This run uses the IHP SG13G2 PDK with a modified .lib file. The gates' delay, capacitance and power values were changed, so the results differ from those of the original IHP SG13G2. The other PDK files (.lef, .gds, wire RC) are unchanged.

<file path="src/rtl/hrange_stream_if.sv">
// hrange_stream_if: start/parameter inputs and the output stream of the
// hrange_stream range generator, bundled into one port.
// Optional feature macro: HRANGE_STREAM_INDEX_EN adds the _index ordinal.
//   master : the launcher/consumer side (drives _start, operands, _0_ready)
//   slave  : the generator side
interface hrange_stream_if #(
  parameter int WIDTH = 32
);
  logic                    _start;
  logic signed [WIDTH-1:0] base;
  logic signed [WIDTH-1:0] limit;
  logic signed [WIDTH-1:0] step;
  logic                    _0_ready;
  logic signed [WIDTH-1:0] _0;
  logic                    _valid;
  logic                    _ready;
  logic                    _busy;
`ifdef HRANGE_STREAM_INDEX_EN
  logic        [WIDTH-1:0] _index;
`endif

  modport master (
    output _start, base, limit, step, _0_ready,
`ifdef HRANGE_STREAM_INDEX_EN
    input  _index,
`endif
    input  _0, _valid, _ready, _busy
  );

  modport slave (
    input  _start, base, limit, step, _0_ready,
`ifdef HRANGE_STREAM_INDEX_EN
    output _index,
`endif
    output _0, _valid, _ready, _busy
  );
endinterface

</file>
<file path="src/rtl/hrange_stream.sv">
// hrange_stream: range iterator. After an accepted _start it streams
// base, base+step, ... while the value stays strictly on the base side of
// limit, honouring consumer backpressure, then pulses _ready for one cycle.
// Range tests use WIDTH+1 bit signed arithmetic, so a step that would wrap
// around the WIDTH-bit range terminates the sequence instead of emitting.
// Optional feature macro: HRANGE_STREAM_INDEX_EN adds the _index ordinal.
module hrange_stream #(
  parameter int WIDTH = 32
) (
  input  logic           _clock,
  input  logic           _reset,
  hrange_stream_if.slave s
);

  typedef enum logic {
    IDLE = 1'b0,
    EMIT = 1'b1
  } state_e;

  typedef logic signed [WIDTH:0] wide_t;

  state_e                  state_q, state_d;
  logic signed [WIDTH-1:0] data_q, data_d;
  logic signed [WIDTH-1:0] limit_q, limit_d;
  logic signed [WIDTH-1:0] step_q, step_d;
  logic                    done_q, done_d;
`ifdef HRANGE_STREAM_INDEX_EN
  logic        [WIDTH-1:0] index_q, index_d;
`endif

  // Sign-extended operands: incoming ones for the launch test, latched
  // ones for the per-handshake test.
  wide_t in_base_w, in_limit_w, in_step_w;
  wide_t data_w, limit_w, step_w, nxt_w;

  assign in_base_w  = {s.base[WIDTH-1],  s.base};
  assign in_limit_w = {s.limit[WIDTH-1], s.limit};
  assign in_step_w  = {s.step[WIDTH-1],  s.step};
  assign data_w     = {data_q[WIDTH-1],  data_q};
  assign limit_w    = {limit_q[WIDTH-1], limit_q};
  assign step_w     = {step_q[WIDTH-1],  step_q};
  assign nxt_w      = data_w + step_w;

  // x lies strictly on the base side of lim for the direction of stp;
  // a zero step describes an empty sequence.
  function automatic logic in_range(input wide_t x, input wide_t lim,
                                    input wide_t stp);
    logic r;
    if (stp == '0) begin
      r = 1'b0;
    end else if (stp[WIDTH]) begin
      r = (x > lim);
    end else begin
      r = (x < lim);
    end
    return r;
  endfunction

  // Next-state logic: launch in IDLE, advance or finish on each handshake.
  always_comb begin
    // NOTE: every _d takes its hold value first, so no path leaves a
    // signal unassigned and no latch is inferred.
    state_d = state_q;
    data_d  = data_q;
    limit_d = limit_q;
    step_d  = step_q;
    done_d  = 1'b0;
`ifdef HRANGE_STREAM_INDEX_EN
    index_d = index_q;
`endif
    unique case (state_q)
      IDLE: begin
        if (s._start) begin
          limit_d = s.limit;
          step_d  = s.step;
`ifdef HRANGE_STREAM_INDEX_EN
          index_d = '0;
`endif
          if (in_range(in_base_w, in_limit_w, in_step_w)) begin
            state_d = EMIT;
            data_d  = s.base;
          end else begin
            done_d = 1'b1;
          end
        end
      end
      EMIT: begin
        // _start is deliberately not looked at here: no restart mid-run.
        if (s._0_ready) begin
          if (in_range(nxt_w, limit_w, step_w)) begin
            data_d = nxt_w[WIDTH-1:0];
`ifdef HRANGE_STREAM_INDEX_EN
            index_d = index_q + WIDTH'(1);
`endif
          end else begin
            state_d = IDLE;
            done_d  = 1'b1;
          end
        end
      end
      default: state_d = IDLE;
    endcase
  end

  // State and datapath registers with asynchronous active-low reset.
  always_ff @(posedge _clock or negedge _reset) begin
    // NOTE: these are individual flops rather than a memory array, so all
    // of them take the async reset; a mid-run reset clears everything.
    if (!_reset) begin
      state_q <= IDLE;
      data_q  <= '0;
      limit_q <= '0;
      step_q  <= '0;
      done_q  <= 1'b0;
    end else begin
      // NOTE: non-blocking assignments, so every flop updates from the
      // values present before the edge regardless of statement order.
      state_q <= state_d;
      data_q  <= data_d;
      limit_q <= limit_d;
      step_q  <= step_d;
      done_q  <= done_d;
    end
  end

`ifdef HRANGE_STREAM_INDEX_EN
  // Ordinal of the element currently presented on _0.
  always_ff @(posedge _clock or negedge _reset) begin
    if (!_reset) begin
      index_q <= '0;
    end else begin
      index_q <= index_d;
    end
  end

  assign s._index = index_q;
`endif

  // _valid and _busy both mean "in EMIT"; _ready is the registered pulse
  // raised only on the transition into (or staying in) IDLE, so it can
  // never coincide with _valid.
  assign s._0     = data_q;
  assign s._valid = (state_q == EMIT);
  assign s._busy  = (state_q == EMIT);
  assign s._ready = done_q;

endmodule

</file>
<file path="src/flat_wrapper.sv">
// flat-port wrapper written by rule: the top's interface ports become plain ports
module hrange_stream_flat 
#(
  parameter int WIDTH = 32
)
  (_clock, _reset, s__start, s_base, s_limit, s_step, s__0_ready, s__0, s__valid, s__ready, s__busy);
  hrange_stream_if #(.WIDTH(WIDTH)) s_i ();
  input  logic _clock;
  input  logic _reset;
  input wire logic [$bits(s_i._start)-1:0] s__start;
  input wire logic [$bits(s_i.base)-1:0] s_base;
  input wire logic [$bits(s_i.limit)-1:0] s_limit;
  input wire logic [$bits(s_i.step)-1:0] s_step;
  input wire logic [$bits(s_i._0_ready)-1:0] s__0_ready;
  output wire logic [$bits(s_i._0)-1:0] s__0;
  output wire logic [$bits(s_i._valid)-1:0] s__valid;
  output wire logic [$bits(s_i._ready)-1:0] s__ready;
  output wire logic [$bits(s_i._busy)-1:0] s__busy;
  assign s_i._start = s__start;
  assign s_i.base = s_base;
  assign s_i.limit = s_limit;
  assign s_i.step = s_step;
  assign s_i._0_ready = s__0_ready;
  assign s__0 = s_i._0;
  assign s__valid = s_i._valid;
  assign s__ready = s_i._ready;
  assign s__busy = s_i._busy;
  hrange_stream #(.WIDTH(WIDTH)) u_core (._clock(_clock), ._reset(_reset), .s(s_i));
endmodule
</file>
<file path="config.mk">
export PLATFORM = ihp-sg13g2
export DESIGN_NAME = hrange_stream_flat
export DESIGN_NICKNAME = d
export VERILOG_FILES = /design/src/rtl/hrange_stream_if.sv /design/src/rtl/hrange_stream.sv /design/src/flat_wrapper.sv
export SDC_FILE = /design/constraint.sdc
export NUM_CORES = 1
export LEC_CHECK = 0
export BUFFER_PORTS_ARGS = -buffer_cell sg13g2_buf_1
export CAP_MARGIN = 20
export CORE_MARGIN = 18
export CORE_UTILIZATION = 55
export DETAILED_ROUTE_END_ITERATION = 16
export HOLD_SLACK_MARGIN = 0.03
export LIB_FILES = /design/modified/sg13g2_stdcell_typ_1p20V_25C.lib
export PLACE_DENSITY = 0.88
export RECOVER_POWER = 100
export SLEW_MARGIN = 15
export SYNTH_ARGS = -nofsm -noshare
export SYNTH_HDL_FRONTEND = slang
export SYNTH_SLANG_ARGS = --single-unit
export TNS_END_PERCENT = 100
</file>
<file path="constraint.sdc">
create_clock -name _clock -period 2.2 [get_ports _clock]
set_clock_uncertainty 0.15 [all_clocks]
set_input_delay 0.44 -clock _clock [delete_from_list [all_inputs] [get_ports _clock]]
set_output_delay 0.44 -clock _clock [all_outputs]
set_load 0.05 [all_outputs]
</file>
<file path="ihp-sg13g2_excerpts/config.mk">
# Excerpt of ihp-sg13g2/config.mk
# The design's config.mk overrides what is set with ?=.
export DONT_USE_CELLS += \
sg13g2_lgcp_1 \
sg13g2_sighold \
sg13g2_slgcp_1 \
sg13g2_dfrbp_2
export MIN_ROUTING_LAYER    ?= Metal2
export MAX_ROUTING_LAYER    ?= Metal5
</file>
<file path="ihp-sg13g2_excerpts/tech.lef">
# Excerpt of ihp-sg13g2/lef/sg13g2_tech.lef
LAYER Metal1
  TYPE ROUTING ;
  DIRECTION HORIZONTAL ;
  PITCH 0.42 ;
  WIDTH 0.16 ;
END Metal1
LAYER Metal2
  TYPE ROUTING ;
  DIRECTION VERTICAL ;
  PITCH 0.48 ;
  WIDTH 0.20 ;
END Metal2
LAYER Metal3
  TYPE ROUTING ;
  DIRECTION HORIZONTAL ;
  PITCH 0.42 ;
  WIDTH 0.20 ;
END Metal3
LAYER Metal4
  TYPE ROUTING ;
  DIRECTION VERTICAL ;
  PITCH 0.48 ;
  WIDTH 0.20 ;
END Metal4
LAYER Metal5
  TYPE ROUTING ;
  DIRECTION HORIZONTAL ;
  PITCH 0.42 ;
  WIDTH 0.20 ;
END Metal5
# Excerpt of ihp-sg13g2/lef/sg13g2_stdcell.lef
SITE CoreSite
  CLASS CORE ;
  SIZE 0.48 BY 3.78 ;
END CoreSite
</file>
<file path="ihp-sg13g2_excerpts/setRC.tcl">
# Excerpt of ihp-sg13g2/setRC.tcl
# Resistance in kohm and capacitance in pF, per um of wire. Final timing uses extracted values instead.
set_layer_rc -layer Metal2 -resistance 2.53519E-03 -capacitance 1.69121E-04
set_layer_rc -layer Metal3 -resistance 1.54329E-03 -capacitance 1.82832E-04
set_layer_rc -layer Metal4 -resistance 6.31424E-04 -capacitance 1.66454E-04
set_layer_rc -layer Metal5 -resistance 6.84051E-04 -capacitance 8.57431E-05
set_wire_rc -signal -resistance 2.07259E-03 -capacitance 1.73072E-04
set_wire_rc -clock -resistance 2.48603E-03 -capacitance 1.44812E-04
</file>
<file path="ihp-sg13g2_excerpts/modified/cells.lib">
/* modified .lib (not the original values) */
/* Excerpt of the modified library that the flow read. It holds, for a selection of cell families,
   the type with the most instances after synthesis of run 1. It also covers part of the worst setup
   path after synthesis of run 1. Delay tables are given for some arcs of that path, cut to the rows
   and columns near its slews and loads. Of an arc's conditions, only those that set its delay on
   the path are kept. Further tables are examples, with their first few index points only. Other
   cells, attributes and tables are omitted. */
/* /design/modified/sg13g2_stdcell_typ_1p20V_25C.lib (modified) */
library (sg13g2_stdcell_typ_1p20V_25C) {
  delay_model : table_lookup;
  capacitive_load_unit (1,pf);
  leakage_power_unit : "1pW";
  time_unit : "1ns";
  voltage_unit : "1V";
  input_threshold_pct_fall : 50;
  input_threshold_pct_rise : 50;
  nom_voltage : 1.2;
  output_threshold_pct_fall : 50;
  output_threshold_pct_rise : 50;
  slew_lower_threshold_pct_fall : 20;
  slew_lower_threshold_pct_rise : 20;
  slew_upper_threshold_pct_fall : 80;
  slew_upper_threshold_pct_rise : 80;
  power_lut_template (POWER_7x7ds1) {
    variable_1 : input_transition_time;
    variable_2 : total_output_net_capacitance;
  }
  lu_table_template (TIMING_DELAY_7x7ds1) {
    variable_1 : input_net_transition;
    variable_2 : total_output_net_capacitance;
  }
  power_lut_template (passive_POWER_7x1ds1) {
    variable_1 : input_transition_time;
  }
  cell (sg13g2_a21o_2) {
    area : 14.5152;
    pin (X) {
      direction : "output";
      function : "((A1*A2)+B1)";
      timing () {
        related_pin : "A2";
        timing_sense : positive_unate;
        timing_type : combinational;
        when : "!B1";
        cell_rise (TIMING_DELAY_7x7ds1) {
          index_1 ("0.0186, 0.0966");
          index_2 ("0.001, 0.0468");
          values ( \
            "0.0486403, 0.0904046", \
            "0.0670442, 0.109132" \
          );
        }
      }
    }
    pin (A1) {
      direction : "input";
      capacitance : 0.00426113;
    }
    pin (A2) {
      direction : "input";
      capacitance : 0.0042518;
    }
    pin (B1) {
      direction : "input";
      capacitance : 0.00404034;
    }
  }
  cell (sg13g2_a21oi_1) {
    area : 9.072;
    cell_leakage_power : 273.6;
    pin (Y) {
      direction : "output";
      function : "!((A1*A2)+B1)";
    }
    pin (A1) {
      direction : "input";
      capacitance : 0.00443046;
    }
    pin (A2) {
      direction : "input";
      capacitance : 0.00448275;
    }
    pin (B1) {
      direction : "input";
      capacitance : 0.00423109;
    }
  }
  cell (sg13g2_and2_1) {
    area : 9.072;
    cell_leakage_power : 225.68;
    pin (X) {
      direction : "output";
      function : "(A*B)";
    }
    pin (A) {
      direction : "input";
      capacitance : 0.00358501;
    }
    pin (B) {
      direction : "input";
      capacitance : 0.00357593;
    }
  }
  cell (sg13g2_and4_1) {
    area : 14.5152;
    pin (X) {
      direction : "output";
      function : "(A*B*C*D)";
      timing () {
        related_pin : "D";
        timing_sense : positive_unate;
        timing_type : combinational;
        cell_rise (TIMING_DELAY_7x7ds1) {
          index_1 ("0.0186, 0.0966");
          index_2 ("0.001, 0.0234");
          values ( \
            "0.120115, 0.191363", \
            "0.144152, 0.215729" \
          );
        }
      }
    }
    pin (A) {
      direction : "input";
      capacitance : 0.00334138;
    }
    pin (B) {
      direction : "input";
      capacitance : 0.00351906;
    }
    pin (C) {
      direction : "input";
      capacitance : 0.00351258;
    }
    pin (D) {
      direction : "input";
      capacitance : 0.0035238;
    }
  }
  cell (sg13g2_buf_1) {
    area : 7.2576;
    cell_leakage_power : 188.642;
    pin (X) {
      direction : "output";
      function : "A";
    }
    pin (A) {
      direction : "input";
      capacitance : 0.0026708;
    }
  }
  cell (sg13g2_buf_16) {
    area : 45.36;
    pin (X) {
      direction : "output";
      function : "A";
      timing () {
        related_pin : "A";
        timing_sense : positive_unate;
        timing_type : combinational;
        cell_rise (TIMING_DELAY_7x7ds1) {
          index_1 ("0.0186, 0.0966");
          index_2 ("0.001, 0.3744, 0.624");
          values ( \
            "0.0352608, 0.0818635, 0.109622", \
            "0.0589743, 0.106329, 0.134029" \
          );
        }
      }
    }
    pin (A) {
      direction : "input";
      capacitance : 0.0201189;
    }
  }
  cell (sg13g2_dfrbpq_1) {
    area : 48.9888;
    cell_leakage_power : 821.931;
    pin (Q) {
      direction : "output";
      function : "IQ";
      timing () {
        related_pin : "CLK";
        timing_sense : non_unate;
        timing_type : rising_edge;
        cell_rise (TIMING_DELAY_7x7ds1) {
          index_1 ("0.0186, 0.0966");
          index_2 ("0.0234, 0.039, 0.0648, 0.108");
          values ( \
            "0.17946, 0.214546, 0.272761, 0.36959", \
            "0.210359, 0.245539, 0.303463, 0.400356" \
          );
        }
      }
    }
    pin (CLK) {
      direction : "input";
      capacitance : 0.00271429;
      internal_power () {
        rise_power (passive_POWER_7x1ds1) {
          index_1 ("0.0186, 0.0966");
          values ( \
            "0.00751182, 0.00724914" \
          );
        }
      }
    }
    pin (D) {
      direction : "input";
      capacitance : 0.00139123;
    }
    pin (RESET_B) {
      direction : "input";
      capacitance : 0.00498493;
    }
    ff (IQ,IQN) {
      clear : "RESET_B'";
      clocked_on : "CLK";
      next_state : "D";
    }
  }
  cell (sg13g2_inv_1) {
    area : 5.4432;
    cell_leakage_power : 110.256;
    pin (Y) {
      direction : "output";
      function : "!(A)";
      timing () {
        related_pin : "A";
        timing_sense : negative_unate;
        timing_type : combinational;
        cell_rise (TIMING_DELAY_7x7ds1) {
          index_1 ("0.0186, 0.0966, 0.174");
          index_2 ("0.001, 0.0234");
          values ( \
            "0.0111049, 0.0458443", \
            "0.02151, 0.0687847", \
            "0.026708, 0.0869562" \
          );
        }
      }
    }
    pin (A) {
      direction : "input";
      capacitance : 0.00283878;
    }
  }
  cell (sg13g2_mux2_1) {
    area : 18.144;
    cell_leakage_power : 401.533;
    pin (X) {
      direction : "output";
      function : "(!S*A0)+(S*A1)";
      timing () {
        related_pin : "S";
        timing_sense : negative_unate;
        timing_type : combinational;
        when : "(A0 * !A1)";
        cell_rise (TIMING_DELAY_7x7ds1) {
          index_1 ("0.0186, 0.0966, 0.174");
          index_2 ("0.001, 0.0234, 0.039");
          values ( \
            "0.0936052, 0.149691, 0.185074", \
            "0.120579, 0.176749, 0.212144", \
            "0.137354, 0.193503, 0.228834" \
          );
        }
      }
    }
    pin (A0) {
      direction : "input";
      capacitance : 0.00330885;
    }
    pin (A1) {
      direction : "input";
      capacitance : 0.00343269;
    }
    pin (S) {
      direction : "input";
      capacitance : 0.00600987;
    }
  }
  cell (sg13g2_nand2_1) {
    area : 7.2576;
    cell_leakage_power : 179.553;
    pin (Y) {
      direction : "output";
      function : "!(A*B)";
      internal_power () {
        related_pin : "B";
        rise_power (POWER_7x7ds1) {
          index_1 ("0.0186, 0.0966");
          index_2 ("0.001, 0.0234, 0.039");
          values ( \
            "0.00145779, 0.00156805, 0.00154961", \
            "0.00134379, 0.00146632, 0.0014702" \
          );
        }
      }
    }
    pin (A) {
      direction : "input";
      capacitance : 0.0032611;
    }
    pin (B) {
      direction : "input";
      capacitance : 0.00336528;
    }
  }
  cell (sg13g2_nand4_1) {
    area : 10.8864;
    pin (Y) {
      direction : "output";
      function : "!(A*B*C*D)";
      timing () {
        related_pin : "B";
        timing_sense : negative_unate;
        timing_type : combinational;
        cell_fall (TIMING_DELAY_7x7ds1) {
          index_1 ("0.0186, 0.0966");
          index_2 ("0.001, 0.0234, 0.039");
          values ( \
            "0.0626764, 0.219294, 0.326948", \
            "0.085452, 0.247478, 0.35566" \
          );
        }
      }
    }
    pin (A) {
      direction : "input";
      capacitance : 0.00324426;
    }
    pin (B) {
      direction : "input";
      capacitance : 0.00340168;
    }
    pin (C) {
      direction : "input";
      capacitance : 0.00342285;
    }
    pin (D) {
      direction : "input";
      capacitance : 0.00338925;
    }
  }
  cell (sg13g2_nor2_1) {
    area : 7.2576;
    cell_leakage_power : 101.167;
    pin (Y) {
      direction : "output";
      function : "!(A+B)";
    }
    pin (A) {
      direction : "input";
      capacitance : 0.0035576;
    }
    pin (B) {
      direction : "input";
      capacitance : 0.0034153;
    }
  }
  cell (sg13g2_nor3_1) {
    area : 9.072;
    pin (Y) {
      direction : "output";
      function : "!(A+B+C)";
      timing () {
        related_pin : "A";
        timing_sense : negative_unate;
        timing_type : combinational;
        cell_rise (TIMING_DELAY_7x7ds1) {
          index_1 ("0.0186, 0.0966, 0.174");
          index_2 ("0.001, 0.0234");
          values ( \
            "0.0422216, 0.151581", \
            "0.056287, 0.166641", \
            "0.0648291, 0.178576" \
          );
        }
      }
    }
    pin (A) {
      direction : "input";
      capacitance : 0.00352285;
    }
    pin (B) {
      direction : "input";
      capacitance : 0.00353604;
    }
    pin (C) {
      direction : "input";
      capacitance : 0.00339155;
    }
  }
  cell (sg13g2_o21ai_1) {
    area : 9.072;
    cell_leakage_power : 162.099;
    pin (Y) {
      direction : "output";
      function : "!((A1+A2)*B1)";
      timing () {
        related_pin : "A1";
        timing_sense : negative_unate;
        timing_type : combinational;
        cell_fall (TIMING_DELAY_7x7ds1) {
          index_1 ("0.0186, 0.0966, 0.174");
          index_2 ("0.001, 0.0234");
          values ( \
            "0.0384644, 0.117349", \
            "0.0607661, 0.146541", \
            "0.0746054, 0.171227" \
          );
        }
      }
      internal_power () {
        related_pin : "B1";
        rise_power (POWER_7x7ds1) {
          index_1 ("0.0186, 0.0966, 0.174");
          index_2 ("0.001, 0.0234");
          values ( \
            "0.00146722, 0.00191215", \
            "0.00133435, 0.00170767", \
            "0.00146281, 0.00158234" \
          );
        }
      }
    }
    pin (A1) {
      direction : "input";
      capacitance : 0.00380985;
    }
    pin (A2) {
      direction : "input";
      capacitance : 0.00377488;
    }
    pin (B1) {
      direction : "input";
      capacitance : 0.00362688;
    }
  }
  cell (sg13g2_or2_1) {
    area : 9.072;
    cell_leakage_power : 260.812;
    pin (X) {
      direction : "output";
      function : "(A+B)";
      timing () {
        related_pin : "B";
        timing_sense : positive_unate;
        timing_type : combinational;
        cell_fall (TIMING_DELAY_7x7ds1) {
          index_1 ("0.0966, 0.174, 0.3294");
          index_2 ("0.001, 0.0234");
          values ( \
            "0.0790446, 0.123026", \
            "0.0942322, 0.139229", \
            "0.116387, 0.163406" \
          );
        }
      }
    }
    pin (A) {
      direction : "input";
      capacitance : 0.00313531;
    }
    pin (B) {
      direction : "input";
      capacitance : 0.00291734;
    }
  }
  cell (sg13g2_xnor2_1) {
    area : 14.5152;
    cell_leakage_power : 342.79;
    pin (Y) {
      direction : "output";
      function : "!(A^B)";
      timing () {
        related_pin : "A";
        timing_sense : non_unate;
        timing_type : combinational;
        cell_rise (TIMING_DELAY_7x7ds1) {
          index_1 ("0.0186, 0.0966, 0.174");
          index_2 ("0.001, 0.0234, 0.039");
          values ( \
            "0.0369893, 0.126762, 0.187916", \
            "0.0557177, 0.148636, 0.210038", \
            "0.0673521, 0.16753, 0.229461" \
          );
        }
      }
    }
    pin (A) {
      direction : "input";
      capacitance : 0.00781429;
    }
    pin (B) {
      direction : "input";
      capacitance : 0.00707275;
    }
  }
}
</file>
(results with the modified .lib)
Word-level counts from Yosys, hierarchy flattened
Cells that the tools add are included.

operators by class
  muxes and demuxes = 23
  bitwise logic cells = 1
  add/subtract/negate cells = 1
  reduce and logical (&&, ||, !) cells = 4
  eq/ne operators = 4
  magnitude comparators = 4

operators by type and width
  operator            count
  $mux 32             4
  $logic_not 33->1    2
  $pmux 32 s2         1
  $add 32x32->33      1
  $gt 33x32->1        1
  $lt 33x32->1        1
  $gt 32x32->1        1
  $lt 32x32->1        1
  $mux 1              16
  $ne 2x2->1 const B  3
  $pmux 1 s2          2
  $reduce_and 4->1    1
  $ne 2x1->1 const B  1
  $reduce_and 2->1    1
  $not 1->1           1

storage, ports and cells
  register bits = 98
  output and inout port bits = 35
  word-level logic and storage cells = 42
  bits of input ports = 100

Logic depth before layout (Yosys ltp)
Gate-level depths: netlist of run 1.

  word-level depth = 9
  mapped depth = 23

Worst setup path before layout of run 1
Ideal clock, no wire load.

  kind = register -> register
  start = register u_core.data_q[4], in the netlist u_core.s._0[4]
  end = register u_core.data_q[9], in the netlist u_core.s._0[9]
  setup time = 93 ps
  path buffers = 6
  slack = -111 ps
  cell stages (with the launch flop) = 23
  arrival = 2068 ps
  period minus slack after synthesis = 2311 ps
  cell sequence = dfrbpq_1 > buf_2 > and3_1 > buf_1 > a21o_1 > buf_1 > and4_1 > nand2b_1 > o21ai_1 > mux2_1 > nand2_1 > xnor2_1 > nand4_1 > or2_1 > nor3_1 > and3_1 > a221oi_1 > a221oi_1 > buf_4 > a21o_2 > buf_8 > buf_16 > a21o_1

between the ends
  word-level cells in the longest chain between the ends = 8

RTL lines
  element                                              RTL line                                  text
  start, declared                                      hrange_stream.sv:23                       logic signed [WIDTH-1:0] data_q, data_d;
  start signal, assigned                               hrange_stream.sv:119                      data_q <= data_d;
  $add 32x32->33 (*)                                   hrange_stream.sv:42                       assign nxt_w = data_w + step_w;
  $lt 33x32->1 / $gt 33x32->1 (equally long branches)  hrange_stream.sv:54, hrange_stream.sv:52
  $mux 1                                               hrange_stream.sv:51                       end else if (stp[WIDTH]) begin
  $mux 1                                               hrange_stream.sv:49                       if (stp == '0) begin
  $mux 1                                               hrange_stream.sv:89                       if (s._0_ready) begin
  $mux 1                                               hrange_stream.sv:71                       unique case (state_q)
  $ne 2x2->1 (no source line)                          -
  $reduce_and 4->1 (no source line)                    -

Mark *: on every way between the ends. The rest lies on a longest branch, timed or not. The select of a mux whose other input is x is not followed.
A chain may end at the register's enable or synchronous reset.

Final worst setup path of run 1
  start = register u_core.data_q[18], in the netlist u_core.s._0[18]
  end = register u_core.data_q[30], in the netlist u_core.s._0[30]

Same word-level chain as after synthesis.

The excerpt's cells in the synthesized netlist of run 1
cells by type
  library cell      count  total area (µm²)
  nand2_1           145    1052.4
  o21ai_1           138    1251.9
  dfrbpq_1          98     4800.9
  buf_1             94     682.2
  nor2_1            94     682.2
  a21oi_1           64     580.6
  xnor2_1           59     856.4
  inv_1             56     304.8
  nor3_1            51     462.7
  mux2_1            50     907.2
  and2_1            32     290.3
  nand4_1           28     304.8
  or2_1             27     244.9
  and4_1            13     188.7
  buf_16            2      90.7
  a21o_2            2      29.0
  other types (18)  429    5106.6
  all cells         1382   17836.4

Worst setup path after synthesis of run 1, arc by arc
Ideal clock, no wire load.

start of the path
  kind = register -> register
  clock arrival at the launching flip-flop = 0.0000 ns

arc by arc
  library cell  pins    edge in and out  input transition (ns)  output load (pF)  cell delay (ns)  arrival at the output (ns)
  dfrbpq_1      CLK->Q  rise->rise       0.0000                 0.0531            0.2391           0.2391
  buf_2         A->X    rise->rise       0.1801                 0.0330            0.1071           0.3462
  and3_1        C->X    rise->rise       0.0509                 0.0027            0.1038           0.4501
  buf_1         A->X    rise->rise       0.0273                 0.0205            0.0697           0.5198
  a21o_1        B1->X   rise->rise       0.0582                 0.0027            0.0406           0.5604
  buf_1         A->X    rise->rise       0.0149                 0.0222            0.0695           0.6299
  and4_1        D->X    rise->rise       0.0624                 0.0094            0.1603           0.7903
  nand2b_1      A_N->Y  rise->rise       0.0558                 0.0109            0.0853           0.8756
  o21ai_1       A1->Y   rise->fall       0.0585                 0.0172            0.1095           0.9850
  mux2_1        S->X    fall->rise       0.1110                 0.0113            0.1495           1.1346
  nand2_1       A->Y    rise->fall       0.0506                 0.0113            0.0758           1.2104
  xnor2_1       A->Y    fall->rise       0.0697                 0.0035            0.0596           1.2700
  nand4_1       B->Y    rise->fall       0.0448                 0.0097            0.1319           1.4018
  or2_1         B->X    fall->fall       0.1349                 0.0071            0.0987           1.5005
  nor3_1        A->Y    fall->rise       0.0285                 0.0036            0.0569           1.5574
  and3_1        C->X    rise->rise       0.0515                 0.0043            0.1087           1.6661
  a221oi_1      A1->Y   rise->fall       0.0322                 0.0043            0.0392           1.7053
  a221oi_1      B1->Y   fall->rise       0.0399                 0.0046            0.0728           1.7780
  buf_4         A->X    rise->rise       0.0690                 0.0548            0.0895           1.8676
  a21o_2        A2->X   rise->rise       0.0449                 0.0103            0.0633           1.9309
  buf_8         A->X    rise->rise       0.0219                 0.0535            0.0492           1.9801
  buf_16        A->X    rise->rise       0.0251                 0.0419            0.0424           2.0224
  a21o_1        A2->X   rise->rise       0.0155                 0.0014            0.0457           2.0681

end of the path
  arrival = 2.0681 ns
  data required time = 1.9575 ns
  slack = -0.1106 ns

(results with the modified .lib)
==> results of run 1 <==
[layer usage]
metal | share of wire, % | vias up
Metal2 | 46 | 5498
Metal5 | 0.22 | -
Metal4 | 14 | 24
Metal3 | 40 | 980
Metal1 | - | 5576
[cell usage in the layout (no fill, tap or decap), types with 7 or more instances in the layout]
cell	instances
sg13g2_a21o_1	54
sg13g2_a21oi_1	57
sg13g2_a21oi_2	7
sg13g2_a221oi_1	43
sg13g2_a22oi_1	26
sg13g2_and2_1	32
sg13g2_and3_1	18
sg13g2_and4_1	13
sg13g2_buf_1	347
sg13g2_buf_16	16
sg13g2_buf_2	34
sg13g2_buf_8	15
sg13g2_dfrbpq_1	69
sg13g2_dfrbpq_2	29
sg13g2_inv_1	70
sg13g2_mux2_1	49
sg13g2_nand2_1	138
sg13g2_nand2_2	7
sg13g2_nand2b_1	38
sg13g2_nand3_1	53
sg13g2_nand3b_1	12
sg13g2_nand4_1	28
sg13g2_nor2_1	93
sg13g2_nor2b_1	27
sg13g2_nor3_1	47
sg13g2_nor4_1	42
sg13g2_nor4_2	10
sg13g2_o21ai_1	138
sg13g2_or2_1	27
sg13g2_or3_1	18
sg13g2_or4_1	9
sg13g2_xnor2_1	59
sg13g2_xor2_1	47
[per-stage QoR]
step,util [%],setup TNS (ns)
finish,66.1,-1.04
global route,66.1,-4.79
CTS,64.2,0
detailed placement,61.2,-0.572
global placement,61.2,0
floorplan,-,0
[final cells by class]
type	instances	area [um2]	share of cell area, %
clock buffer	18	757	3.59
clock inverter	14	76.2	0.362
inverter	56	305	1.45
multi-input combinational	1109	11800	56.2
sequential	98	4850	23.0
timing repair buffer	400	3240	15.4
[what timing repair did]
| action | 4_1_cts | 5_1_grt |
|---|---|---|
| setup endpoints to repair | 32 | 34 |
| pin swaps | 14 | 71 |
| gates resized for setup | 10 | 56 |
| setup buffers | 10 | 45 |
| hold buffers | 0 | 0 |
| cloned | 0 | 0 |
[cells in the mapped netlist, drive strengths merged]
cell type,count,share of area [%]
nand4,28,1.7
nor4,52,3.4
a221oi,43,3.5
o21ai,138,7.0
and4,13,1.1
mux2,50,5.1
inv,56,1.7
or3,18,1.3
and2,32,1.6
a21oi,64,3.3
buf,119,6.1
nor2,94,3.8
a22oi,26,1.6
xor2,47,3.8
nand2b,42,2.1
a21o,57,4.1
nand3b,12,0.85
or2,27,1.4
or4,9,0.73
nand3,53,2.7
nand2,145,5.9
nor3,53,2.8
xnor2,59,4.8
dfrbpq,98,27
and3,19,1.4
nor2b,28,1.4
[worst max path at each step]
stage	from	end	slack, ns	depth (start not counted)
finish	u_core.s._0[18]	u_core.s._0[30]	-0.05	21
global route	u_core.step_q[12]	u_core.s._0[12]	-0.17	21
CTS	u_core.step_q[4]	u_core.s._0[30]	0.002	20
detailed placement	u_core.step_q[11]	u_core.s._0[30]	-0.05	20
global placement	s_limit[30]	u_core.s._0[1]	0.0005	14
floorplan	u_core.s._0[6]	u_core.s._0[20]	0.001	20
[flip-flops by register name, summed over array words and instances, names as in the netlist]
name,flops
u_core.s._ready,1
u_core.s._busy,1
u_core.s._0,32
u_core.step_q,32
u_core.limit_q,32
[critical path, stage by stage (launching register included)]
cell,delay (ns)
sg13g2_dfrbpq_2,0.18
sg13g2_xor2_1,0.13
sg13g2_nand4_1,0.15
sg13g2_a221oi_1,0.08
sg13g2_buf_2,0.08
sg13g2_nand3_1,0.12
sg13g2_a21oi_2,0.09
sg13g2_nor4_2,0.04
sg13g2_o21ai_1,0.13
sg13g2_buf_1,0.07
sg13g2_a21oi_1,0.03
sg13g2_nand3b_1,0.09
sg13g2_buf_2,0.07
sg13g2_or2_1,0.08
sg13g2_nor3_1,0.07
sg13g2_and3_1,0.12
sg13g2_a221oi_1,0.05
sg13g2_a221oi_1,0.11
sg13g2_buf_4,0.09
sg13g2_buf_2,0.07
sg13g2_or3_1,0.06
sg13g2_nand4_1,0.09
[cell families (layout without fill, tap and decap cells)]
kind of cell / after synthesis / count (layout) / share of synthesized area [%]
xor gates and xnor gates: 106 / 106 / 8.63
muxes: 50 / 50 / 5.09
buffers and inverters: 175 / 488 / 7.81
AOI/OAI and AO/OA: 328 / 328 / 19.4
DFF: 98 / 98 / 26.9
and+or+nand+nor: 625 / 625 / 32.1
==> run summary, run 1 <==
==================================================================================
Critical hold path startpoint ....................................... u_core.s._0[14]
Total count of hold-check failures in the final report ..............            0
Vias in the first global route ......................................        11004
Minimum setup slack in the final design .............................   -0.0513 ns
Period utilization ..................................................         102%
Run status .......................................................... finished, violations left
Detailed-route vias per instance ....................................         7.13
Initial Util ........................................................        55.9%
Metal4 Resource Use GR ..............................................        2.19%
Required arrival time at the worst endpoint .........................      2.14 ns
Post-placement cell area ............................................    19500 um2
Kind of start point of the critical path ............................         flop
Violation count after the first detailed-routing iteration ..........          961
Total routed wirelength .............................................     50400 um
Length of routed wiring on Metal2 ...................................     23200 um
Crit. End Element ...................................................         flop
Total core area .....................................................    31900 um2
Arrival @ worst endpoint ............................................      2.19 ns
Number of design rule violations left after detail routing ..........            0
Metal4 Wirelength ...................................................      6920 um
Largest net degree at the start of global routing ...................           17
First-pass GRT wire length ..........................................     74900 um
Class of the most critical hold timing path ......................... flop to flop
Fill cell total of the finished layout ..............................         1552
Final setup fails ...................................................           31
Clock tree buffer depth .............................................            2
Most used routing layer in global routing ...........................       Metal2
Insertion delay of the later-clocked pin in the worst-skew pair .....      0.20 ns
Area enclosed by the die boundary ...................................    46700 um2
Cells on worst reg2reg path .........................................           21
CTS tree ............................................................        built
Worst slack at placement ............................................   -0.0488 ns
Metal2 Usage GRT ....................................................        34.5%
Pins over their fanout limit ........................................            1
Distinct cell type count of the synthesized netlist .................           34
Portion of the post-synthesis area used by sequential elements ......        26.9%
Worst hold path cell count ..........................................            1
Maximum net fanout on the critical path .............................            5
Area of the mapped netlist ..........................................    17800 um2
Post-route design area ..............................................    21100 um2
I/O Buffers .........................................................          134
Critical R2R Launch ................................................. u_core.s._0[18]
CP Class ............................................................ flop to flop
Number of warnings reported in the yosys synthesis log ..............            1
Mapped Nets .........................................................         1482
First drt pass iteration count ......................................            6
End of the worst hold path .......................................... u_core.s._0[14]
Number of non-filler instances in the completed layout ..............         1695
Final Max Slew Viols ................................................            0
Avg WL per Cell .....................................................      29.8 um
Signed area change from the synthesized netlist to the final layout .        18.1%
RR Endpoint ......................................................... u_core.s._0[30]
Cell row count ......................................................           47
Number of cells in the design after placement .......................         1610
Number of sinks driven by the clock tree ............................           98
Minimum clock period ................................................      2.25 ns
CTS Root Buffer Type ................................................ sg13g2_buf_8
Worst relative slew slack ...........................................        89.0%
Estimated wirelength of the detail-placed design ....................     39300 um
Number of tap cells added at floorplan ..............................            0
Sum of Metal3 wire segment lengths after detailed routing ...........     20200 um
Setup repair after global routing missed its margin .................         true
Violations in the final reports ..................................... max-fanout violations, negative setup slack
Antenna diodes ......................................................            0
Global routing usage on Metal3 ......................................        19.5%
Max capacitance violation total .....................................            0
Actual slew at the worst max-slew pin ...............................     0.277 ns
Post-synthesis average cell area ....................................     12.9 um2
Global route overflow ...............................................            0
Routability congestion estimate .....................................        0.563
Number of H-tree levels .............................................            4
Global-route total usage across every layer .........................        13.6%
Num ports ...........................................................          135
Highest Clock Rate ..................................................    0.444 GHz
Flop-to-flop setup slack ............................................     -0.05 ns
Post-route worst hold slack .........................................    0.0999 ns
Height of the die ...................................................       216 um
Ratio of cells with drive above 1 in the final layout ...............        8.32%
Cts bufs inserted ...................................................           17
Overall via count from detail_route .................................        12078
Total number of nets in the final design ............................         1782
Die Width ...........................................................       216 um
Count of state elements after synthesis .............................           98
Antenna violations before repair ....................................            0
Clock-pin slew on the worst setup and hold paths ....................      0.02 ns
Post-synthesis cell count ...........................................         1382
Number of nets with antenna violations after detailed routing .......            0
==================================================================================
Power of run 1 is not shown: default switching activity piles up to over one toggle a cycle in this logic, so the estimate is an artifact.
==> inputs of run 2 (changes only) <==
- CORE_UTILIZATION: 55 -> 65
- PLACE_DENSITY: 0.88 -> 0.95
- clock period: 2.2 -> 2.8 ns (I/O delays scaled with it)
(results with the modified .lib)
==> run summary, run 2 (synthesized netlist as in run 1, its figures left out) <==
=====================================================================================
Height of the die ......................................................       202 um   -6.7%
Routability congestion estimate ........................................        0.555   -1.3%
Delay-heaviest family, CP .............................................. simple AND/OR/NAND/NOR gates
Max capacitance violation total ........................................            0   unchanged
Worst relative slew slack ..............................................        88.8%   -0.14 points
Most repeated library cell on the critical path ........................ sg13g2_a221oi_1
First drt pass iteration count .........................................            5   -1
CTS tree ...............................................................        built
Overall via count from detail_route ....................................        11408   -5.5%
I/O Buffers ............................................................          134   unchanged
Class of the most critical hold timing path ............................ flop to flop
CP Class ............................................................... flop to flop
Ordered list of cells on the worst path ................................ buf_1 > a21oi_1 > o21ai_1 > a221oi_1 > nor2b_2 > a21oi_1 > nor4_2 > nor3_1 > nor4_1 > nand4_1 > nor3_1 > o21ai_1 > a221oi_1 > nor4_1 > a221oi_1 > buf_2 > buf_1 > nand3_1 > nand3_1
Final Util .............................................................        72.2%   +6.2 points
Critical-path top delay cell ........................................... sg13g2_nand4_1
Final setup fails ......................................................            0   -100%
Length of routed wiring on Metal2 ......................................     20600 um   -11%
Required arrival time at the worst endpoint ............................      2.74 ns   +0.60 ns
CTS Root Buffer Type ................................................... sg13g2_buf_8
Metal4 Wirelength ......................................................      5480 um   -21%
Num ports ..............................................................          135   unchanged
Clock-pin slew on the worst setup and hold paths .......................      0.02 ns   about the same
Largest net degree at the start of global routing ......................           17   unchanged
Total count of hold-check failures in the final report .................            0   unchanged
Violation count after the first detailed-routing iteration .............         1369   +42%
Number of tap cells added at floorplan .................................            0   unchanged
Buffers and inverters on the worst path ................................            3   -2
Global route overflow ..................................................            0   unchanged
Antenna diodes .........................................................            0   unchanged
Cell row count .........................................................           43   -8.5%
Number of sinks driven by the clock tree ...............................           98   unchanged
Ratio of cells with drive above 1 in the final layout ..................        2.21%   -6.1 points
Detailed-route vias per instance .......................................         7.41   +4.0%
Initial Util ...........................................................        66.5%   +11 points
Most frequent standard cell in the layout excluding fill and tap cells . sg13g2_buf_1
Total number of nets in the final design ...............................         1628   -8.6%
Number of nets with antenna violations after detailed routing ..........            0   unchanged
Pins over their fanout limit ...........................................            1   unchanged
Number of H-tree levels ................................................            4   unchanged
Die Width ..............................................................       202 um   -6.7%
First-pass GRT wire length .............................................     71500 um   -4.5%
Signed area change from the synthesized netlist to the final layout ....        8.67%
Avg WL per Cell ........................................................      30.0 um   +0.69%
Minimum clock period ...................................................      2.68 ns   +0.429 ns
Insertion delay of the later-clocked pin in the worst-skew pair ........      0.20 ns   about the same
Antenna violations before repair .......................................            0   unchanged
Maximum net fanout on the critical path ................................            8   +3
Delay of the slowest critical-path stage ...............................      0.22 ns   +0.04 ns
Total routed wirelength ................................................     46200 um   -8.5%
Highest Clock Rate .....................................................    0.373 GHz   -16%
Fill cell total of the finished layout .................................         1174   -24%
CTS Hold Buffers Added .................................................            0   unchanged
Run status ............................................................. finished, violations left
Area taken by multi-input logic gates ..................................    11700 um2   -1.6%
Cts bufs inserted ......................................................           17   unchanged
Most frequent cells in the layout ...................................... sg13g2_buf_1 (239), sg13g2_nand2_1 (145), sg13g2_o21ai_1 (138), sg13g2_dfrbpq_1 (98), sg13g2_nor2_1 (94)
Total core area ........................................................    26800 um2   -16%
Global-route total usage across every layer ............................        14.9%   +1.3 points
Arrival @ worst endpoint ...............................................      2.62 ns   +0.43 ns
Violations in the final reports ........................................ max-fanout violations
Actual slew at the worst max-slew pin ..................................     0.281 ns   +0.00350 ns
Sum of Metal3 wire segment lengths after detailed routing ..............     20100 um   -0.90%
Kind of start point of the critical path ...............................         flop
Period utilization .....................................................        95.7%   -6.6 points
Final Max Slew Viols ...................................................            0   unchanged
Number of design rule violations left after detail routing .............            0   unchanged
Sequential cell area ...................................................     4800 um2   -1.1%
Area enclosed by the die boundary ......................................    40700 um2   -13%
Clock tree buffer depth ................................................            2   unchanged
Crit. End Element ......................................................         flop
Estimated wirelength of the detail-placed design .......................     36900 um   -6.1%
Vias in the first global route .........................................        10646   -3.3%
=====================================================================================
## run 2: cell count changes in the layout (fill, tap and decap cells not counted), sizes merged
| cell | delta |
|---|---|
| buf | -155 |
## run 2: worst reg2reg max path, stage by stage (launching register included)
cell and delay [ns]:
sg13g2_dfrbpq_1 0.21, sg13g2_buf_1 0.11, sg13g2_a21oi_1 0.07, sg13g2_o21ai_1 0.11
sg13g2_a221oi_1 0.18, sg13g2_nor2b_2 0.16, sg13g2_a21oi_1 0.10, sg13g2_nor4_2 0.16
sg13g2_nor3_1 0.05, sg13g2_nor4_1 0.18, sg13g2_nand4_1 0.22, sg13g2_nor3_1 0.13
sg13g2_o21ai_1 0.07, sg13g2_a221oi_1 0.14, sg13g2_nor4_1 0.05, sg13g2_a221oi_1 0.10
sg13g2_buf_2 0.11, sg13g2_buf_1 0.13, sg13g2_nand3_1 0.11, sg13g2_nand3_1 0.05
## run 2: cell type report
| class | count | share of cell area, % |
|---|---|---|
| Sequential cell | 98 | 24.8 |
| Timing Repair Buffer | 246 | 9.28 |
| Inverter | 56 | 1.57 |
| Clock inverter | 14 | 0.393 |
| Multi-Input combinational cell | 1109 | 60.1 |
| Clock buffer | 17 | 3.87 |
## run 2: layer usage
metal | part of all wire, % | up-vias | GRT usage (%)
Metal1 | - | 5265 | -
Metal3 | 43 | 904 | 22.3
Metal5 | 0.15 | - | 0
Metal4 | 12 | 15 | 1.94
Metal2 | 45 | 5224 | 37.2
## run 2: repair_timing
item,4_1_cts,5_1_grt
setup buffers,0,10
setup endpoints to repair,0,33
gates resized for setup,0,2
## run 2: worst paths after layout
path	startpoint	endpoint	slack (ns)	cells past startpoint
hold reg to reg	u_core.s._0[22]	u_core.s._0[22]	0.07	1
setup / recovery	u_core.s._0[6]	u_core.s._0[0]	0.12	19
min in group asynchronous	_reset	u_core.limit_q[6]	0.44	1
setup reg to reg	u_core.s._0[6]	u_core.s._0[0]	0.12	19
hold / removal	u_core.s._0[22]	u_core.s._0[22]	0.07	1
max in group asynchronous	_reset	u_core.limit_q[19]	1.46	5
## run 2: metrics by stage
step	TNS (ns)	setup WS, ns	hold slack [ns]	instance area, um2	std cells
after floorplan	0	0.489	0.0794	17800	1382
after global placement	0	0.292	0.0666	18500	1499
after detailed placement	0	0.117	0.0681	18500	1499
after CTS	0	0.0946	0.0719	19300	1530
after global routing	-0.131	-0.0170	0.0805	19400	1540
final	0	0.120	0.0703	19400	1540
Power of run 2 is left out for the same reason.
